This design was run with a modified .lib file in place of the original IHP SG13G2 PDK's. Gate delays, capacitances and power were changed (see the excerpt below), so these are not the results of the original IHP SG13G2. The PDK's .lef, .gds and wire RC files are unchanged.

===== src/rtl/if_fetch_queue.sv =====
// ---------------------------------------------------------------------------
// if_fetch_queue
//   DEPTH-entry FIFO between instruction fetch and decode. Each entry holds
//   {pc, pc_4, instruction}. Valid/ready handshake on both sides, synchronous
//   flush for branch/jump redirect, and a NOP bubble presented when empty.
//
//   Optional feature macro: IFQ_BYPASS_EN
//     When defined, an empty queue forwards the incoming tuple to the output
//     combinationally in the same cycle. A tuple that decode takes in that
//     cycle is never written to storage.
//     When undefined, there is no input-to-output combinational path, and a
//     pushed tuple appears one cycle later.
// ---------------------------------------------------------------------------
module if_fetch_queue #(
  parameter int                XLEN  = 32,
  parameter int                DEPTH = 4,
  parameter logic [XLEN-1:0]   NOP   = 32'h00000013
) (
  input  logic                       clk,
  input  logic                       reset_n,
  input  logic                       flush,
  input  logic                       in_valid,
  output logic                       in_ready,
  input  logic [XLEN-1:0]            in_pc,
  input  logic [XLEN-1:0]            in_pc_4,
  input  logic [XLEN-1:0]            in_instr,
  output logic                       out_valid,
  input  logic                       out_ready,
  output logic [XLEN-1:0]            out_pc,
  output logic [XLEN-1:0]            out_pc_4,
  output logic [XLEN-1:0]            out_instr,
  output logic [$clog2(DEPTH+1)-1:0] count
);

  localparam int AW = $clog2(DEPTH);
  localparam int CW = $clog2(DEPTH+1);

  localparam logic [CW-1:0] C_ZERO  = {CW{1'b0}};
  localparam logic [CW-1:0] C_ONE   = CW'(1);
  localparam logic [CW-1:0] C_DEPTH = CW'(DEPTH);
  localparam logic [AW-1:0] P_ZERO  = {AW{1'b0}};
  localparam logic [AW-1:0] P_ONE   = AW'(1);

  // Storage (deliberately not reset: contents are meaningless while count==0)
  logic [XLEN-1:0] r_mem_pc    [DEPTH];
  logic [XLEN-1:0] r_mem_pc_4  [DEPTH];
  logic [XLEN-1:0] r_mem_instr [DEPTH];

  // Control state
  logic [AW-1:0] r_wr_ptr;
  logic [AW-1:0] r_rd_ptr;
  logic [CW-1:0] r_count;

  // Combinational control
  logic w_empty;
  logic w_full;
  logic w_bypass;
  logic w_out_valid;
  logic w_push;
  logic w_pop;
  logic w_through;
  logic w_wr_en;
  logic w_rd_en;

  // Occupancy flags, bypass qualification and handshake decode
  always_comb begin
    w_empty     = (r_count == C_ZERO);
    w_full      = (r_count == C_DEPTH);
`ifdef IFQ_BYPASS_EN
    // Forward only into an empty queue and never while redirecting
    w_bypass    = w_empty & in_valid & ~flush;
    w_out_valid = ~flush & (~w_empty | w_bypass);
`else
    w_bypass    = 1'b0;
    w_out_valid = ~w_empty;
`endif
    // in_ready depends on occupancy only, so a full queue refuses input
    // even when decode frees a slot in the same cycle
    w_push      = in_valid & ~w_full;
    w_pop       = w_out_valid & out_ready;
    // A forwarded tuple consumed immediately never touches storage
    w_through   = w_bypass & out_ready;
    // Flush discards any push or pop in the same cycle
    w_wr_en     = w_push & ~w_through & ~flush;
    w_rd_en     = w_pop  & ~w_through & ~flush;
  end

  // Occupancy counter: +1 on write only, -1 on read only, else hold
  always_ff @(posedge clk or negedge reset_n) begin
    if (!reset_n) begin
      r_count <= C_ZERO;
    end else if (flush) begin
      r_count <= C_ZERO;
    end else begin
      case ({w_wr_en, w_rd_en})
        2'b10:   r_count <= r_count + C_ONE;
        2'b01:   r_count <= r_count - C_ONE;
        default: r_count <= r_count;
      endcase
    end
  end

  // Write/read pointers; DEPTH is a power of two so they wrap naturally
  always_ff @(posedge clk or negedge reset_n) begin
    if (!reset_n) begin
      r_wr_ptr <= P_ZERO;
      r_rd_ptr <= P_ZERO;
    end else if (flush) begin
      r_wr_ptr <= P_ZERO;
      r_rd_ptr <= P_ZERO;
    end else begin
      if (w_wr_en) begin
        r_wr_ptr <= r_wr_ptr + P_ONE;
      end else begin
        r_wr_ptr <= r_wr_ptr;
      end
      if (w_rd_en) begin
        r_rd_ptr <= r_rd_ptr + P_ONE;
      end else begin
        r_rd_ptr <= r_rd_ptr;
      end
    end
  end

  // Tuple storage written at the tail on an accepted push
  always_ff @(posedge clk) begin
    if (w_wr_en) begin
      r_mem_pc[r_wr_ptr]    <= in_pc;
      r_mem_pc_4[r_wr_ptr]  <= in_pc_4;
      r_mem_instr[r_wr_ptr] <= in_instr;
    end
  end

  // Output selection: head entry, forwarded input, or the empty NOP bubble
  always_comb begin
    out_pc    = {XLEN{1'b0}};
    out_pc_4  = {XLEN{1'b0}};
    out_instr = NOP;
    if (w_out_valid) begin
      if (w_bypass) begin
        out_pc    = in_pc;
        out_pc_4  = in_pc_4;
        out_instr = in_instr;
      end else begin
        out_pc    = r_mem_pc[r_rd_ptr];
        out_pc_4  = r_mem_pc_4[r_rd_ptr];
        out_instr = r_mem_instr[r_rd_ptr];
      end
    end else begin
      out_pc    = {XLEN{1'b0}};
      out_pc_4  = {XLEN{1'b0}};
      out_instr = NOP;
    end
  end

  // Handshake and occupancy outputs
  always_comb begin
    out_valid = w_out_valid;
    in_ready  = ~w_full;
    count     = r_count;
  end

endmodule


===== config.mk =====
export PLATFORM = ihp-sg13g2
export DESIGN_NAME = if_fetch_queue
export DESIGN_NICKNAME = d
export VERILOG_FILES = /design/src/rtl/if_fetch_queue.sv
export SDC_FILE = /design/constraint.sdc
export NUM_CORES = 1
export LEC_CHECK = 0
export BUFFER_PORTS_ARGS = -buffer_cell sg13g2_buf_2
export CORE_MARGIN = 18
export CORE_UTILIZATION = 58
export DETAILED_ROUTE_END_ITERATION = 10
export LIB_FILES = /design/modified/sg13g2_stdcell_typ_1p20V_25C.lib
export PLACE_DENSITY_LB_ADDON = 0.08
export SETUP_SLACK_MARGIN = 0.02
export SLEW_MARGIN = 40
export SYNTH_ARGS = -nofsm -noshare
export SYNTH_HDL_FRONTEND = slang
export SYNTH_SLANG_ARGS = --single-unit
export TNS_END_PERCENT = 5

===== constraint.sdc =====
create_clock -name clk -period 1.6 [get_ports clk]
set_input_delay 0.48 -clock clk [delete_from_list [all_inputs] [get_ports clk]]
set_output_delay 0.48 -clock clk [all_outputs]
set_load 0.01 [all_outputs]

===== ihp-sg13g2_excerpts/config.mk =====
# Some lines of ihp-sg13g2/config.mk
# A value set with ?= is a default, which the design's own settings replace.
export DONT_USE_CELLS += \
sg13g2_lgcp_1 \
sg13g2_sighold \
sg13g2_slgcp_1 \
sg13g2_dfrbp_2
export IO_PLACER_V ?= Metal2
export IO_PLACER_H ?= Metal3
export MIN_ROUTING_LAYER    ?= Metal2
export MAX_ROUTING_LAYER    ?= Metal5

===== ihp-sg13g2_excerpts/tech.lef =====
# Some lines of ihp-sg13g2/lef/sg13g2_tech.lef
LAYER Metal2
  TYPE ROUTING ;
  DIRECTION VERTICAL ;
  PITCH 0.48 ;
  WIDTH 0.20 ;
END Metal2
LAYER Metal3
  TYPE ROUTING ;
  DIRECTION HORIZONTAL ;
  PITCH 0.42 ;
  WIDTH 0.20 ;
END Metal3
LAYER Metal4
  TYPE ROUTING ;
  DIRECTION VERTICAL ;
  PITCH 0.48 ;
  WIDTH 0.20 ;
END Metal4
LAYER Metal5
  TYPE ROUTING ;
  DIRECTION HORIZONTAL ;
  PITCH 0.42 ;
  WIDTH 0.20 ;
END Metal5
# Some lines of ihp-sg13g2/lef/sg13g2_stdcell.lef
SITE CoreSite
  CLASS CORE ;
  SIZE 0.48 BY 3.78 ;
END CoreSite

===== ihp-sg13g2_excerpts/setRC.tcl =====
# Some lines of ihp-sg13g2/setRC.tcl
# kohm/um and pF/um, for estimates until the routed wires are extracted.
set_layer_rc -layer Metal2 -resistance 2.53519E-03 -capacitance 1.69121E-04
set_layer_rc -layer Metal3 -resistance 1.54329E-03 -capacitance 1.82832E-04
set_layer_rc -layer Metal4 -resistance 6.31424E-04 -capacitance 1.66454E-04
set_layer_rc -layer Metal5 -resistance 6.84051E-04 -capacitance 8.57431E-05
set_wire_rc -signal -resistance 2.07259E-03 -capacitance 1.73072E-04
set_wire_rc -clock -resistance 2.48603E-03 -capacitance 1.44812E-04

===== ihp-sg13g2_excerpts/modified/cells.lib =====
/* modified .lib: these are not the original PDK's values */
/* An excerpt, not the whole library; the values are the modified ones that the flow read. It holds,
   for a selection of cell families, the type with the most total area after synthesis (run 1). Some
   cells of the worst setup path after layout (run 1) are included. Delay tables are given for some
   arcs of that path, cut to the rows and columns near its slews and loads. Where several tables fit
   an arc's edges, the slowest sets its delay; tables that set no delay on this path are left out.
   Further tables are examples, with their first few index points only. Everything else is left out.
   */
/* /design/modified/sg13g2_stdcell_typ_1p20V_25C.lib (modified) */
library (sg13g2_stdcell_typ_1p20V_25C) {
  delay_model : table_lookup;
  capacitive_load_unit (1,pf);
  leakage_power_unit : "1pW";
  time_unit : "1ns";
  voltage_unit : "1V";
  input_threshold_pct_fall : 50;
  input_threshold_pct_rise : 50;
  nom_voltage : 1.2;
  output_threshold_pct_fall : 50;
  output_threshold_pct_rise : 50;
  slew_lower_threshold_pct_fall : 20;
  slew_lower_threshold_pct_rise : 20;
  slew_upper_threshold_pct_fall : 80;
  slew_upper_threshold_pct_rise : 80;
  power_lut_template (POWER_7x7ds1) {
    variable_1 : input_transition_time;
    variable_2 : total_output_net_capacitance;
  }
  lu_table_template (TIMING_DELAY_7x7ds1) {
    variable_1 : input_net_transition;
    variable_2 : total_output_net_capacitance;
  }
  power_lut_template (passive_POWER_7x1ds1) {
    variable_1 : input_transition_time;
  }
  cell (sg13g2_a21oi_2) {
    area : 14.5152;
    cell_leakage_power : 187.736;
    pin (Y) {
      direction : "output";
      function : "!((A1*A2)+B1)";
      max_capacitance : 0.6;
      timing () {
        related_pin : "A1";
        timing_sense : negative_unate;
        timing_type : combinational;
        cell_rise (TIMING_DELAY_7x7ds1) {
          index_1 ("0.0186, 0.0966");
          index_2 ("0.001, 0.0468");
          values ( \
            "0.0341514, 0.142816", \
            "0.0538383, 0.168714" \
          );
        }
      }
    }
    pin (A1) {
      direction : "input";
      capacitance : 0.00767321;
      rise_capacitance : 0.00760071;
      fall_capacitance : 0.00774571;
    }
    pin (A2) {
      direction : "input";
      capacitance : 0.00802597;
      rise_capacitance : 0.0081462;
      fall_capacitance : 0.00790574;
    }
    pin (B1) {
      direction : "input";
      capacitance : 0.00744495;
      rise_capacitance : 0.00763178;
      fall_capacitance : 0.0072581;
    }
  }
  cell (sg13g2_and2_1) {
    area : 9.072;
    cell_leakage_power : 181.645;
    pin (X) {
      direction : "output";
      function : "(A*B)";
      max_capacitance : 0.3;
      timing () {
        related_pin : "B";
        timing_sense : positive_unate;
        timing_type : combinational;
        cell_fall (TIMING_DELAY_7x7ds1) {
          index_1 ("0.0186, 0.0966");
          index_2 ("0.001, 0.0234");
          values ( \
            "0.0503847, 0.0967313", \
            "0.07984, 0.127114" \
          );
        }
      }
      internal_power () {
        related_pin : "B";
        rise_power (POWER_7x7ds1) {
          index_1 ("0.0186, 0.0966");
          index_2 ("0.001, 0.0234, 0.039");
          values ( \
            "0.013906, 0.0146222, 0.0146264", \
            "0.0134673, 0.0141084, 0.0142798" \
          );
        }
      }
    }
    pin (A) {
      direction : "input";
      capacitance : 0.00320363;
      rise_capacitance : 0.00320591;
      fall_capacitance : 0.00320133;
    }
    pin (B) {
      direction : "input";
      capacitance : 0.00319551;
      rise_capacitance : 0.00326277;
      fall_capacitance : 0.00312825;
    }
  }
  cell (sg13g2_buf_16) {
    area : 45.36;
    cell_leakage_power : 1579.34;
    pin (X) {
      direction : "output";
      function : "A";
      max_capacitance : 4.8;
    }
    pin (A) {
      direction : "input";
      capacitance : 0.0235289;
      rise_capacitance : 0.0239234;
      fall_capacitance : 0.0231343;
    }
  }
  cell (sg13g2_buf_4) {
    area : 14.5152;
    pin (X) {
      direction : "output";
      function : "A";
      max_capacitance : 1.2;
      timing () {
        related_pin : "A";
        timing_sense : positive_unate;
        timing_type : combinational;
        cell_rise (TIMING_DELAY_7x7ds1) {
          index_1 ("0.0186, 0.0966, 0.174");
          index_2 ("0.001, 0.0936");
          values ( \
            "0.0659023, 0.136219", \
            "0.104683, 0.176099", \
            "0.132124, 0.205841" \
          );
        }
      }
    }
    pin (A) {
      direction : "input";
      capacitance : 0.00510897;
      rise_capacitance : 0.0053257;
      fall_capacitance : 0.00489225;
    }
  }
  cell (sg13g2_dfrbpq_1) {
    area : 48.9888;
    cell_leakage_power : 541.147;
    pin (Q) {
      direction : "output";
      function : "IQ";
      max_capacitance : 0.3;
    }
    pin (CLK) {
      direction : "input";
      capacitance : 0.00401604;
      rise_capacitance : 0.00430556;
      fall_capacitance : 0.00367826;
      internal_power () {
        rise_power (passive_POWER_7x1ds1) {
          index_1 ("0.0186, 0.0966");
          values ( \
            "0.0118201, 0.0114067" \
          );
        }
      }
    }
    pin (D) {
      direction : "input";
      capacitance : 0.00205845;
      rise_capacitance : 0.00204382;
      fall_capacitance : 0.00207309;
    }
    pin (RESET_B) {
      direction : "input";
      capacitance : 0.00737566;
      rise_capacitance : 0.00739006;
      fall_capacitance : 0.00736365;
    }
    ff (IQ,IQN) {
      clear : "RESET_B'";
      clocked_on : "CLK";
      next_state : "D";
    }
  }
  cell (sg13g2_dfrbpq_2) {
    area : 50.8032;
    pin (Q) {
      direction : "output";
      function : "IQ";
      max_capacitance : 0.6;
      timing () {
        related_pin : "CLK";
        timing_sense : non_unate;
        timing_type : rising_edge;
        cell_rise (TIMING_DELAY_7x7ds1) {
          index_1 ("0.0186, 0.0966");
          index_2 ("0.001, 0.0468");
          values ( \
            "0.167479, 0.239245", \
            "0.205028, 0.276785" \
          );
        }
      }
    }
    pin (CLK) {
      direction : "input";
      capacitance : 0.00402964;
      rise_capacitance : 0.00431965;
      fall_capacitance : 0.00369128;
    }
    pin (D) {
      direction : "input";
      capacitance : 0.00206376;
      rise_capacitance : 0.00204933;
      fall_capacitance : 0.0020782;
    }
    pin (RESET_B) {
      direction : "input";
      capacitance : 0.00743954;
      rise_capacitance : 0.00745457;
      fall_capacitance : 0.00742703;
    }
    ff (IQ,IQN) {
      clear : "RESET_B'";
      clocked_on : "CLK";
      next_state : "D";
    }
  }
  cell (sg13g2_inv_1) {
    area : 5.4432;
    cell_leakage_power : 93.2447;
    pin (Y) {
      direction : "output";
      function : "!(A)";
      max_capacitance : 0.3;
      timing () {
        related_pin : "A";
        timing_sense : negative_unate;
        timing_type : combinational;
        cell_rise (TIMING_DELAY_7x7ds1) {
          index_1 ("0.0186, 0.0966, 0.174");
          index_2 ("0.001, 0.0234, 0.039");
          values ( \
            "0.0187139, 0.0772562, 0.116605", \
            "0.0362484, 0.115915, 0.156831", \
            "0.045008, 0.146537, 0.192226" \
          );
        }
      }
    }
    pin (A) {
      direction : "input";
      capacitance : 0.00324022;
      rise_capacitance : 0.0032987;
      fall_capacitance : 0.00318175;
    }
  }
  cell (sg13g2_mux2_1) {
    area : 18.144;
    cell_leakage_power : 357.192;
    pin (X) {
      direction : "output";
      function : "(!S*A0)+(S*A1)";
      max_capacitance : 0.3;
      internal_power () {
        related_pin : "S";
        rise_power (POWER_7x7ds1) {
          index_1 ("0.0186, 0.0966, 0.174");
          index_2 ("0.001, 0.0234");
          values ( \
            "0.0147951, 0.0154155", \
            "0.0146463, 0.0152352", \
            "0.0145954, 0.0150689" \
          );
        }
      }
    }
    pin (A0) {
      direction : "input";
      capacitance : 0.00311422;
      rise_capacitance : 0.00316177;
      fall_capacitance : 0.00306665;
    }
    pin (A1) {
      direction : "input";
      capacitance : 0.00323076;
      rise_capacitance : 0.00327813;
      fall_capacitance : 0.0031834;
    }
    pin (S) {
      direction : "input";
      capacitance : 0.00565635;
      rise_capacitance : 0.00570818;
      fall_capacitance : 0.00560451;
    }
  }
  cell (sg13g2_mux4_1) {
    area : 38.1024;
    pin (X) {
      direction : "output";
      function : "(A0*(!S0*!S1))+(A1*(S0*!S1))+(A2*(!S0*S1))+(A3*(S0*S1))";
      max_capacitance : 0.3;
      timing () {
        related_pin : "S0";
        timing_sense : negative_unate;
        timing_type : combinational;
        when : "(A2 * !A3 * S1)";
        cell_fall (TIMING_DELAY_7x7ds1) {
          index_1 ("0.0186, 0.0966");
          index_2 ("0.001, 0.0234");
          values ( \
            "0.148075, 0.209592", \
            "0.178165, 0.239576" \
          );
        }
      }
    }
    pin (A0) {
      direction : "input";
      capacitance : 0.00311629;
      rise_capacitance : 0.00316499;
      fall_capacitance : 0.00306759;
    }
    pin (A1) {
      direction : "input";
      capacitance : 0.00309091;
      rise_capacitance : 0.00313662;
      fall_capacitance : 0.00304521;
    }
    pin (A2) {
      direction : "input";
      capacitance : 0.00311478;
      rise_capacitance : 0.00316154;
      fall_capacitance : 0.00306802;
    }
    pin (A3) {
      direction : "input";
      capacitance : 0.00318395;
      rise_capacitance : 0.0032294;
      fall_capacitance : 0.00313849;
    }
    pin (S0) {
      direction : "input";
      capacitance : 0.00923863;
      rise_capacitance : 0.0110103;
      fall_capacitance : 0.00746693;
    }
    pin (S1) {
      direction : "input";
      capacitance : 0.00562022;
      rise_capacitance : 0.0056821;
      fall_capacitance : 0.00555834;
    }
  }
  cell (sg13g2_nand2_1) {
    area : 7.2576;
    cell_leakage_power : 95.8698;
    pin (Y) {
      direction : "output";
      function : "!(A*B)";
      max_capacitance : 0.3;
      timing () {
        related_pin : "A";
        timing_sense : negative_unate;
        timing_type : combinational;
        cell_rise (TIMING_DELAY_7x7ds1) {
          index_1 ("0.0186, 0.0966, 0.174");
          index_2 ("0.001, 0.0234");
          values ( \
            "0.0322596, 0.123342", \
            "0.062062, 0.183908", \
            "0.0769346, 0.231897" \
          );
        }
      }
    }
    pin (A) {
      direction : "input";
      capacitance : 0.00294365;
      rise_capacitance : 0.00298619;
      fall_capacitance : 0.0029011;
    }
    pin (B) {
      direction : "input";
      capacitance : 0.00303768;
      rise_capacitance : 0.00315795;
      fall_capacitance : 0.0029174;
    }
  }
  cell (sg13g2_nor2_1) {
    area : 7.2576;
    cell_leakage_power : 60.5342;
    pin (Y) {
      direction : "output";
      function : "!(A+B)";
      max_capacitance : 0.3;
      timing () {
        related_pin : "A";
        timing_sense : negative_unate;
        timing_type : combinational;
        cell_rise (TIMING_DELAY_7x7ds1) {
          index_1 ("0.0186, 0.0966, 0.174");
          index_2 ("0.001, 0.0234");
          values ( \
            "0.0377531, 0.155625", \
            "0.0590495, 0.183636", \
            "0.0706212, 0.208076" \
          );
        }
      }
    }
    pin (A) {
      direction : "input";
      capacitance : 0.00322312;
      rise_capacitance : 0.00319291;
      fall_capacitance : 0.00325333;
    }
    pin (B) {
      direction : "input";
      capacitance : 0.0030942;
      rise_capacitance : 0.00317234;
      fall_capacitance : 0.00301606;
    }
  }
  cell (sg13g2_o21ai_1) {
    area : 9.072;
    cell_leakage_power : 160.833;
    pin (Y) {
      direction : "output";
      function : "!((A1+A2)*B1)";
      max_capacitance : 0.3;
      timing () {
        related_pin : "A1";
        timing_sense : negative_unate;
        timing_type : combinational;
        cell_rise (TIMING_DELAY_7x7ds1) {
          index_1 ("0.0186, 0.0966, 0.174");
          index_2 ("0.001, 0.0234, 0.039");
          values ( \
            "0.0501311, 0.16772, 0.248238", \
            "0.0715112, 0.192024, 0.272754", \
            "0.085413, 0.212824, 0.293849" \
          );
        }
      }
    }
    pin (A1) {
      direction : "input";
      capacitance : 0.00418072;
      rise_capacitance : 0.00429558;
      fall_capacitance : 0.00406586;
    }
    pin (A2) {
      direction : "input";
      capacitance : 0.00414234;
      rise_capacitance : 0.00437415;
      fall_capacitance : 0.00391054;
    }
    pin (B1) {
      direction : "input";
      capacitance : 0.00397994;
      rise_capacitance : 0.00409153;
      fall_capacitance : 0.00386835;
    }
  }
  cell (sg13g2_or2_1) {
    area : 9.072;
    cell_leakage_power : 83.8734;
    pin (X) {
      direction : "output";
      function : "(A+B)";
      max_capacitance : 0.3;
      timing () {
        related_pin : "A";
        timing_sense : positive_unate;
        timing_type : combinational;
        cell_rise (TIMING_DELAY_7x7ds1) {
          index_1 ("0.0186, 0.0966, 0.174");
          index_2 ("0.001, 0.0234");
          values ( \
            "0.060876, 0.132128", \
            "0.101013, 0.17283", \
            "0.126897, 0.199653" \
          );
        }
      }
    }
    pin (A) {
      direction : "input";
      capacitance : 0.00298719;
      rise_capacitance : 0.00297575;
      fall_capacitance : 0.00299861;
    }
    pin (B) {
      direction : "input";
      capacitance : 0.00277952;
      rise_capacitance : 0.00284224;
      fall_capacitance : 0.00271678;
    }
  }
  cell (sg13g2_tiehi) {
    area : 7.2576;
    cell_leakage_power : 53.4208;
    pin (L_HI) {
      direction : "output";
      function : "1";
    }
  }
  cell (sg13g2_xor2_1) {
    area : 14.5152;
    cell_leakage_power : 205.147;
    pin (X) {
      direction : "output";
      function : "(A^B)";
      max_capacitance : 0.3;
      timing () {
        related_pin : "A";
        timing_sense : non_unate;
        timing_type : combinational;
        cell_rise (TIMING_DELAY_7x7ds1) {
          index_1 ("0.0186, 0.0966");
          index_2 ("0.001, 0.0234, 0.039");
          values ( \
            "0.073995, 0.24024, 0.354102", \
            "0.110048, 0.281946, 0.396178" \
          );
        }
      }
    }
    pin (A) {
      direction : "input";
      capacitance : 0.00821574;
      rise_capacitance : 0.00831352;
      fall_capacitance : 0.00811794;
    }
    pin (B) {
      direction : "input";
      capacitance : 0.00734392;
      rise_capacitance : 0.00745998;
      fall_capacitance : 0.00722786;
    }
  }
}

(results with the modified .lib)
; Cells and area after synthesis (run 1), for the excerpt's cell types
[synth_cells_by_type]
columns = lib_cell, n, total_area_um2
row1 = dfrbpq_1, 391, 19154.6
row2 = mux2_1, 380, 6894.7
row3 = mux4_1, 96, 3657.8
row4 = and2_1, 93, 843.7
row5 = buf_16, 17, 771.1
row6 = buf_4, 9, 130.6
row7 = nor2_1, 7, 50.8
row8 = nand2_1, 5, 36.3
row9 = o21ai_1, 4, 36.3
row10 = a21oi_2, 2, 29.0
row11 = xor2_1, 2, 29.0
row12 = or2_1, 3, 27.2
row13 = inv_1, 3, 16.3
row14 = tiehi, 1, 7.3
row15 = types not in the excerpt (18), 81, 1077.7
row16 = all cells, 1094, 32762.6

; Worst setup path after layout (run 1), arc by arc
; Loads are pin plus wire capacitance. Wire resistance can move a delay away from a plain table lookup.
[layout_launch]
path_type = reg2out
launch_clk_at_ns = 0.3470
[layout_arcs]
columns = lib_cell, pins, edges, input_wire_delay_ns, in_slew_ns, load_cap_pF, cell_delay_ns, t_out_ns
row1 = dfrbpq_2, CLK->Q, rise->rise, 0.0000, 0.0272, 0.0456, 0.2412, 0.5882
row2 = buf_4, A->X, rise->rise, 0.0004, 0.1021, 0.0485, 0.1430, 0.7316
row3 = buf_4, A->X, rise->rise, 0.0004, 0.0602, 0.0537, 0.1265, 0.8584
row4 = mux4_1, S0->X, rise->fall, 0.0004, 0.0641, 0.0111, 0.1932, 1.0520
row5 = and2_1, B->X, fall->fall, 0.0002, 0.0472, 0.0062, 0.0719, 1.1242
row6 = buf_2, A->X, fall->fall, 0.0000, 0.0245, 0.0130, 0.0743, 1.1985
[layout_capture]
arrival_ns = 1.1987
required_ns = 1.1200
slack_ns = -0.0787

(results with the modified .lib)
==> results of run 1 <==
==> repair_timing <==
item	CTS	global route
pin swaps	7	5
setup buffers	7	1
setup endpoints to repair	98	98
gates resized for setup	85	8
==> flip-flops by register name (all words and copies together) (netlist names) <==
register     count
count            3
r_mem_pc       128
r_mem_pc_4     128
r_wr_ptr         2
r_mem_instr    128
r_rd_ptr         2
==> kinds of logic after synthesis <==
group | share of synthesized area, %
flops | 58.5
mux | 32.5
simple gates | 3.44
other cells | 0.0222
buf+inv | 5.11
xor+xnor | 0.133
compound gates | 0.376
==> through the flow <==
step	std cells	power, mW	TNS [ns]
final	1814	36.4	-3.37
after global placement	1740	24.2	-0.150
after global routing	1814	37.3	-12.66
after CTS	1813	36.5	-8.69
after detailed placement	1740	24.4	-1.29
after floorplan	1477	23.0	0
==> cells in the final DEF (no fill, tap or decap), types with 3 or more instances in the layout <==
cell type	count
and2_1	92
buf_1	40
buf_16	63
buf_2	235
buf_4	43
buf_8	37
dfrbpq_1	388
dfrbpq_2	3
mux2_1	380
mux2_2	4
mux4_1	96
nand2_1	4
nand2b_1	3
nor2_1	7
nor2b_1	3
o21ai_1	4
or2_1	3
tiehi	384
==> power by group <==
group	switching (mW)	total, mW	internal, mW
clock	3.64	11.9	8.28
sequential	0.973	18.9	17.9
combinational	1.45	5.57	4.13
total	6.06	36.4	30.3
==> final timing paths <==
kind	start	slack (ns)	cells past startpoint	endpoint
max	r_rd_ptr[0]	-0.08	5	out_pc[15]
min	r_mem_instr[0][11]	0.29	1	r_mem_instr[0][11]
max reg2reg	count[0]	0.33	6	r_mem_pc[0][0]
min reg2reg	r_mem_instr[0][11]	0.29	1	r_mem_instr[0][11]
max in group asynchronous	reset_n	1.16	1	r_rd_ptr[1]
min in group asynchronous	reset_n	0.42	1	count[2]
==> critical path, stage by stage, from the launching register on <==
cell      delay, ns
dfrbpq_2       0.24
buf_4          0.14
buf_4          0.13
mux4_1         0.19
and2_1         0.07
buf_2          0.07
==> layer usage <==
layer   wire length, um  vias up  share of wire [%]
Metal5                0        -                  0
Metal2            30300     4473                 55
Metal4              420        0               0.76
Metal1                -     5491                  -
Metal3            24200       66                 44
==> layout make-up <==
cell class,instances,area [um^2],area share [%]
clock buffer,66,2760,6.79
sequential,391,19200,47.1
inverter,3,21.8,0.0535
timing repair buffer,352,4020,9.87
tie,384,2790,6.85
multi-input combinational,618,11900,29.3
==> Yosys cell counts (all sizes together) <==
master / number
a21oi: 4
a221oi: 2
a22oi: 1
and2: 93
and4: 1
buf: 81
dfrbpq: 391
inv: 3
mux2: 384
mux4: 96
nand2: 6
nand2b: 3
nand3: 2
nand3b: 2
nor2: 8
nor2b: 3
nor3: 2
nor4: 1
o21ai: 4
or2: 3
tiehi: 1
xnor2: 1
xor2: 2
==> impl_results.md, run 1 <==
- Status: finished, violations left
- Violated checks: negative setup slack
- Number of global-route vias before repair: 11500
- Initial DRT Pass Iterations: 4
- Clock Sinks: 391
- Crit path kind: reg -> out
- Fin crit period: 1.68 ns
- Remaining DRCs: 0
- TritonCTS clock tree: done
- Post-Route Skew: 0.00754 ns
- Top post-synthesis cells by area: dfrbpq_1 58%, mux2_1 21%, mux4_1 11%, and2_1 2.6%, buf_16 2.4%
- Die height: 274 um
- Synthesis-stage register bit count: 391
- Mapped Cells: 1094
- Element type at the critical path start: flip-flop
- Total gr overflow: 0
- Final setup fails: 94
- H-Tree Depth: 3
- Syn Std Cell Area: 32800 um^2
- Fraction of layout cells with a size suffix above 1: 21.7%
- Post-route cell area: 40700 um^2
- Initial antenna violation count: 0
- Final Max Slew Viols: 0
- Largest net degree at the start of global routing: 9
- Ports: 202
- Reg clk slew, reported paths: 0.03 ns
- Post-DP HPWL: 42.0 mm
- Clock latency on the worst-skew pair: 0.35 ns
- Warnings, synthesis: 1
- Critical Path Sink Type: output port
- Leak pwr: 1320 nW
- Crit Path Max Fanout: 4
- Filler cell count: 2186
- Peak supply drop: 13.1 mV
- GRT busiest layer: Metal2
- IO Port Bufs: 201
- P&R area growth vs syn: 24.2%
- Initial core utilization: 59.0%
- # hold bufs at CTS: 0
- Std cell rows: 62
- Critical Path AT: 1.20 ns
- Worst slew pin tran: 0.291 ns
- First-pass GRT wire length: 84.6 mm
- Die outline area: 74900 um^2
- Setup ws final: -0.0787 ns
- Tap Cells: 0
- Cell Pwr Density: 894 nW/um^2
- Max Freq: 596 MHz
- Vias: 10000
- Worst Path Required: 1.12 ns
- CTS Buf Count: 58
- Core Footprint: 55600 um^2
- Post-synthesis cell type count: 32
- RSZ-0062 raised after global routing: yes
- Pre-CTS setup slack: -0.0500 ns
- Slew Limit Headroom: 88.4%
- Metal2 Usage GRT: 23.1%
- Avg Cell Area, Syn: 29.9 um^2
- Iter 0 DRT Violations: 336
- Worst Hold Class: reg -> reg
- Global Route Metal4 Usage: 0.0909%
- Placed instance area: 37200 um^2
- Max Cap Violations: 0
- Max-fanout violation count: 0
- Part of the Yosys area used for sequential elements: 58.5%
- Final #Nets: 1909
- Final Util: 73.2%
- Hold slack: 0.291 ns
- Yosys top cell area share: 58.5%
- DIE WIDTH: 274 um
- GPL Wtd Cong: 0.518
- Max Root-Sink Buffers: 3
- Metal3 usage: 15.4%
- Ant. Diodes: 0
- Vias per cell: 5.53
- Wire length per cell: 30.3 um
- Final Routed Wirelength: 55.0 mm
- Final hold violations: 0
- Final ANT Viol Nets: 0
- Total Routing Usage GR: 9.45%
- Leading area contributor after synthesis: dfrbpq_1
- Final period utilization: 105%
- CTS root buf: buf_8
No activity file was read; power rests on OpenSTA's default activity.
==> run 2, diff against run 1 <==
--- a/config.mk
+++ b/config.mk
@@ -7,10 +7,11 @@
 export LEC_CHECK = 0
 export BUFFER_PORTS_ARGS = -buffer_cell sg13g2_buf_2
 export CORE_MARGIN = 18
-export CORE_UTILIZATION = 58
+export CORE_UTILIZATION = 35
 export DETAILED_ROUTE_END_ITERATION = 10
 export LIB_FILES = /design/modified/sg13g2_stdcell_typ_1p20V_25C.lib
-export PLACE_DENSITY_LB_ADDON = 0.08
+export MAX_ROUTING_LAYER = Metal4
+export PLACE_DENSITY_LB_ADDON = 0.1
 export SETUP_SLACK_MARGIN = 0.02
 export SLEW_MARGIN = 40
 export SYNTH_ARGS = -nofsm -noshare
(results with the modified .lib)
==> impl_results.md, run 2 (synthesized netlist as in run 1, its figures left out) <==
- CP delay by family, top: buffers and inverters
- Clock latency on the worst-skew pair: 0.30 ns (-0.05 ns)
- CTS Buf Count: 58 (unchanged)
- Leak pwr: 3400 nW (+160%)
- Initial DRT Pass Iterations: 4 (unchanged)
- DIE WIDTH: 342 um (+25%)
- Die outline area: 117000 um^2 (+56%)
- Initial core utilization: 35.5% (-23 points)
- Crit path kind: reg -> out
- Routed wl Metal3: 29.1 mm (+20%)
- Hold path startpoint: r_mem_pc_4[2][0]
- H-Tree Depth: 3 (unchanged)
- Biggest registers after layout: r_mem_instr x128, r_mem_pc x128, r_mem_pc_4 x128
- Post-DP HPWL: 44.8 mm (+6.8%)
- Fraction of layout cells with a size suffix above 1: 21.1% (-0.54 points)
- Vias: 9967 (-0.63%)
- Total gr overflow: 0 (unchanged)
- Total Routing Usage GR: 9.17% (-0.28 points)
- CP peak stage delay: 0.24 ns (about the same)
- Remaining DRCs: 0 (unchanged)
- Final hold violations: 0 (unchanged)
- Max-fanout violation count: 0 (unchanged)
- Placed instance area: 37200 um^2 (about the same)
- Number of global-route vias before repair: 11800 (+2.4%)
- Final Util: 44.0% (-29 points)
- Power consumption: 37.1 mW (+2.0%)
- CTS root buf: buf_16
- DRT Metal2 WL: 30.0 mm (-1.3%)
- Slew Limit Headroom: 90.8% (+2.5 points)
- First-pass GRT wire length: 89.5 mm (+5.9%)
- Setup ws final: -0.00966 ns (+0.0690 ns)
- Wire length per cell: 32.7 um (+7.9%)
- Worst Path Required: 1.12 ns (about the same)
- Crit Path Max Fanout: 8 (+4)
- Crit path cell chain: buf_8, buf_8, mux4_1, or2_1, buf_2
- Violated checks: negative setup slack
- Setup TNS: -0.0118 ns (+3.36 ns)
- Hold slack: 0.291 ns (-0.000561 ns)
- Commonest non-fill, non-tap cells in the layout: 388 x dfrbpq_1, 384 x tiehi, 380 x mux2_1
- Ant. Diodes: 0 (unchanged)
- Die height: 342 um (+25%)
- # hold bufs at CTS: 0 (unchanged)
- GPL Wtd Cong: 0.617 (+19%)
- TritonCTS clock tree: done
- Cell with the largest stage delay on the worst path: dfrbpq_2
- Peak supply drop: 10.4 mV (-21%)
- Critical R2R Capture: r_mem_instr[2][7]
- Routed wl Metal4: 52 um (-88%)
- Status: finished, violations left
- WP buf/inv: 3 (unchanged)
- Worst slew pin tran: 0.230 ns (-0.0615 ns)
- Ports: 202 (unchanged)
- Element type at the critical path start: flip-flop
- Worst Hold Class: reg -> reg
- Std cell rows: 80 (+29%)
- Critical Path End: out_instr[1]
- Clock Sinks: 391 (unchanged)
- Fin crit period: 1.61 ns (-0.0690 ns)
- Max Freq: 621 MHz (+4.3%)
- Setup slack, reg-to-reg: 0.28 ns (-0.05 ns)
- Final ANT Viol Nets: 0 (unchanged)
- Core Footprint: 92300 um^2 (+66%)
- R2R Path Start: count[2]
- P&R area growth vs syn: 24.0%
- Critical Path AT: 1.13 ns (-0.07 ns)
- Max Root-Sink Buffers: 3 (unchanged)
- Initial antenna violation count: 0 (unchanged)
- Cell Pwr Density: 914 nW/um^2 (+2.2%)
- Final Routed Wirelength: 59.1 mm (+7.5%)
- Final Max Slew Viols: 0 (unchanged)
- Critical path depth: 5 (unchanged)
- Max Cap Violations: 0 (unchanged)
- Commonest non-fill, non-tap cell in the layout: dfrbpq_1
- Final period utilization: 101% (-4.3 points)
- Final #Nets: 1903 (-0.31%)
- Iter 0 DRT Violations: 238 (-29%)
- Reg2Reg Depth: 7 (+1)
- RSZ-0062 raised after global routing: yes
- Largest net degree at the start of global routing: 9 (unchanged)
- Tap Cells: 0 (unchanged)
- Critical Path Sink Type: output port
- IO Port Bufs: 201 (unchanged)
- Vias per cell: 5.51 (-0.30%)
- Cell mode on critical path: buf_8
- Final setup fails: 3 (-97%)
- Crit. Startpoint: r_rd_ptr[0]
- Post-Route Skew: 0.00636 ns (-0.00118 ns)
- Reg clk slew, reported paths: 0.03 ns (about the same)
- Post-route cell area: 40600 um^2 (-0.15%)
run 2: cell types whose count changed in the layout (fill, tap and decap cells not counted), sizes merged:
cell	previous run	this run
buf	418	412
run 2: report_power, final:
group / switching (mW) / internal, mW
clock network: 3.84 / 8.95
registers: 0.926 / 17.9
logic: 1.43 / 4.05
total: 6.20 / 30.9
run 2: metal layers:
layer | GRT usage (%) | vias to the layer above | share of wire, %
Metal4 | 0 | 0 | 0.088
Metal2 | 14.6 | 4471 | 51
Metal5 | - | - | 0
Metal3 | 12.2 | 9 | 49
Metal1 | - | 5487 | -
run 2: metrics by stage:
stage / cells / setup WS, ns
finish: 1808 / -0.00966
global route: 1808 / -0.143
detailed placement: 1736 / -0.0646
CTS: 1804 / -0.105
global placement: 1736 / -0.0677
floorplan: 1477 / 0.256
run 2: worst min-delay path by stage:
stage                              to  slack [ns]  cells after the start
floorplan           r_mem_instr[2][0]        0.28                      1
global route        r_mem_pc_4[1][29]        0.29                      2
detailed placement    r_mem_pc[0][20]        0.29                      1
global placement      r_mem_pc[1][24]        0.29                      1
finish               r_mem_pc_4[2][0]        0.29                      1
CTS                 r_mem_pc_4[3][30]        0.29                      2
run 2: what timing repair did:
action,4_1_cts,5_1_grt
setup buffers,2,4
resized for setup,48,12
endpoints found under the hold margin,0,0
setup endpoints to repair,97,97
pin swaps,1,1
run 2: cell type report:
class	count	area (um^2)
fillers	5247	51700
flip-flops and latches	391	19200
multi-input cells	618	11900
repair buffers	346	3770
clock buffers	66	2960
tie cells	384	2790
inverters	3	18.1
==> run 3, diff against run 2 <==
--- a/config.mk
+++ b/config.mk
@@ -12,7 +12,7 @@
 export LIB_FILES = /design/modified/sg13g2_stdcell_typ_1p20V_25C.lib
 export MAX_ROUTING_LAYER = Metal4
 export PLACE_DENSITY_LB_ADDON = 0.1
-export SETUP_SLACK_MARGIN = 0.02
+export SKIP_LAST_GASP = 1
 export SLEW_MARGIN = 40
 export SYNTH_ARGS = -nofsm -noshare
 export SYNTH_HDL_FRONTEND = slang
(results with the modified .lib)
==> impl_results.md, run 3 (synthesized netlist as in run 1, its figures left out) <==
- Status: finished, violations left
- Violated checks: negative setup slack
- Int Power: 30.9 mW (about the same)
- Post-Route Skew: 0.00593 ns (-0.000425 ns)
- Final setup fails: 8 (+5)
- Std cell rows: 80 (unchanged)
- Ant. Diodes: 0 (unchanged)
- Fin cells: 1804 (-0.22%)
- Reg power frac: 50.8% (about the same)
- Commonest non-fill, non-tap cell in the layout: dfrbpq_1
- Clock share of power: 34.5% (about the same)
- Critical Path Sink Type: output port
- Final Max Slew Viols: 0 (unchanged)
- Switching power: 6.20 mW (about the same)
- Max-fanout violation count: 0 (unchanged)
- Vias per cell: 5.52 (+0.13%)
- Crit Path Max Fanout: 8 (unchanged)
- CTS root buf: buf_16
- Setup ws final: -0.0136 ns (-0.00397 ns)
- Pre-CTS setup slack: -0.0646 ns (unchanged)
- Max Freq: 620 MHz (-0.25%)
- CTS Buf Count: 58 (unchanged)
- Max Root-Sink Buffers: 3 (unchanged)
- Clock latency on the worst-skew pair: 0.30 ns (about the same)
- Final ANT Viol Nets: 0 (unchanged)
- Tap Cells: 0 (unchanged)
- IO Port Bufs: 201 (unchanged)
- Ports: 202 (unchanged)
- Crit path kind: reg -> out
- Post-DP HPWL: 44.8 mm (unchanged)
- GPL Wtd Cong: 0.617 (unchanged)
- TritonCTS clock tree: done
- Initial core utilization: 35.5% (unchanged)
- Total Routing Usage GR: 9.17% (about the same)
- Remaining DRCs: 0 (unchanged)
- Max Cap Violations: 0 (unchanged)
- Reg clk slew, reported paths: 0.03 ns (about the same)
- Commonest non-fill, non-tap cells in the layout: 387 x dfrbpq_1, 384 x tiehi, 380 x mux2_1
- Slew Limit Headroom: 90.9% (about the same)
- Dpl cells: 1736 (unchanged)
- Number of global-route vias before repair: 11800 (-0.0085%)
- Total gr overflow: 0 (unchanged)
- Net Sw Frac: 16.7% (about the same)
- Die height: 342 um (unchanged)
- Setup TNS: -0.0597 ns (-0.0479 ns)
- Final Routed Wirelength: 59.1 mm (about the same)
- Worst Path Required: 1.12 ns (about the same)
- Die outline area: 117000 um^2 (unchanged)
- Leak pwr: 3400 nW (about the same)
- Crit. Startpoint: r_rd_ptr[0]
- Critical Path AT: 1.13 ns (about the same)
- P&R area growth vs syn: 23.7%
- Initial antenna violation count: 0 (unchanged)
- Worst slew pin tran: 0.228 ns (-0.00168 ns)
- Initial DRT Pass Iterations: 4 (unchanged)
- Element type at the critical path start: flip-flop
- Core Footprint: 92300 um^2 (unchanged)
- Hold path startpoint: r_mem_pc_4[2][0]
- Fraction of layout cells with a size suffix above 1: 21.0% (-0.17 points)
- Hold slack: 0.291 ns (-0.0000200 ns)
- First-pass GRT wire length: 89.5 mm (about the same)
- Worst Hold Class: reg -> reg
- Clock Sinks: 391 (unchanged)
- Vias: 9958 (-0.090%)
- Largest net degree at the start of global routing: 9 (unchanged)
- Power consumption: 37.1 mW (about the same)
- RSZ-0062 raised after global routing: yes
- Fin crit period: 1.61 ns (+0.00397 ns)
- Final period utilization: 101% (+0.25 points)
- # hold bufs at CTS: 0 (unchanged)
- Iter 0 DRT Violations: 223 (-6.3%)
- Final hold violations: 0 (unchanged)
- Cell Pwr Density: 916 nW/um^2 (+0.21%)
- DIE WIDTH: 342 um (unchanged)
- Comb power frac: 14.7% (about the same)
- Final #Nets: 1899 (-0.21%)
- R2R Path Start: count[2]
- Biggest registers after layout: r_mem_instr x128, r_mem_pc x128, r_mem_pc_4 x128
- H-Tree Depth: 3 (unchanged)
- Wire length per cell: 32.8 um (+0.25%)
- Peak supply drop: 10.4 mV (about the same)
run 3: cell count changes in the layout (fill, tap and decap cells not counted), sizes merged:
cell  change
buf       -4
run 3: worst max-delay path, stage by stage, from the launching register on:
cell and delay [ns]:
dfrbpq_2 0.24, buf_8 0.13, buf_4 0.14, mux4_1 0.19, and2_1 0.07, buf_2 0.08
run 3: layer usage:
layer / up-vias / GRT usage (%) / wire [um]
Metal1: 5479 / - / -
Metal2: 4470 / 14.6 / 29900
Metal3: 9 / 12.2 / 29200
Metal4: 0 / 0 / 52
Metal5: - / - / 0
run 3: layout make-up:
cell class	instances	area, um^2
flip-flops and latches	391	19200
multi-input cells	618	11900
clock buffers	66	2960
fillers	5258	51800
inverters	3	18.1
tie cells	384	2790
repair buffers	342	3660
run 3: power by group through the flow:
stage / Sequential (mW) / Combinational, mW / Clock [mW]
3_5_place_dp: 19.0 / 5.40 / 0
5_1_grt: 19.1 / 5.83 / 13.3
2_1_floorplan: 18.6 / 4.39 / 0
6_report: 18.8 / 5.46 / 12.8
4_1_cts: 18.9 / 5.53 / 13.0
3_3_place_gp: 19.0 / 5.38 / 0
run 3: through the flow:
step                      instance area [um^2]  utilization [%]
after floorplan                          35500                -
after global placement                   37200             40.3
after detailed placement                 37200             40.3
after CTS                                40500             43.8
after global routing                     40500             43.9
final                                    40500             43.9
run 3: timing repair:
action / in CTS / in global routing
resized for setup: 40 / 6
endpoints found under the setup margin: 97 / 97
pin swaps: 1 / 2
cloned: 0 / 0
setup buffers: 2 / 0
run 3: path summary, 6_finish.rpt:
kind	to	slack, ns	cells after the start
max	out_pc[13]	-0.01	5
min	r_mem_pc_4[2][0]	0.29	1
max reg2reg	r_mem_instr[2][7]	0.29	7
min reg2reg	r_mem_pc_4[2][0]	0.29	1
max in group asynchronous	count[0]	1.10	1
min in group asynchronous	count[2]	0.47	1
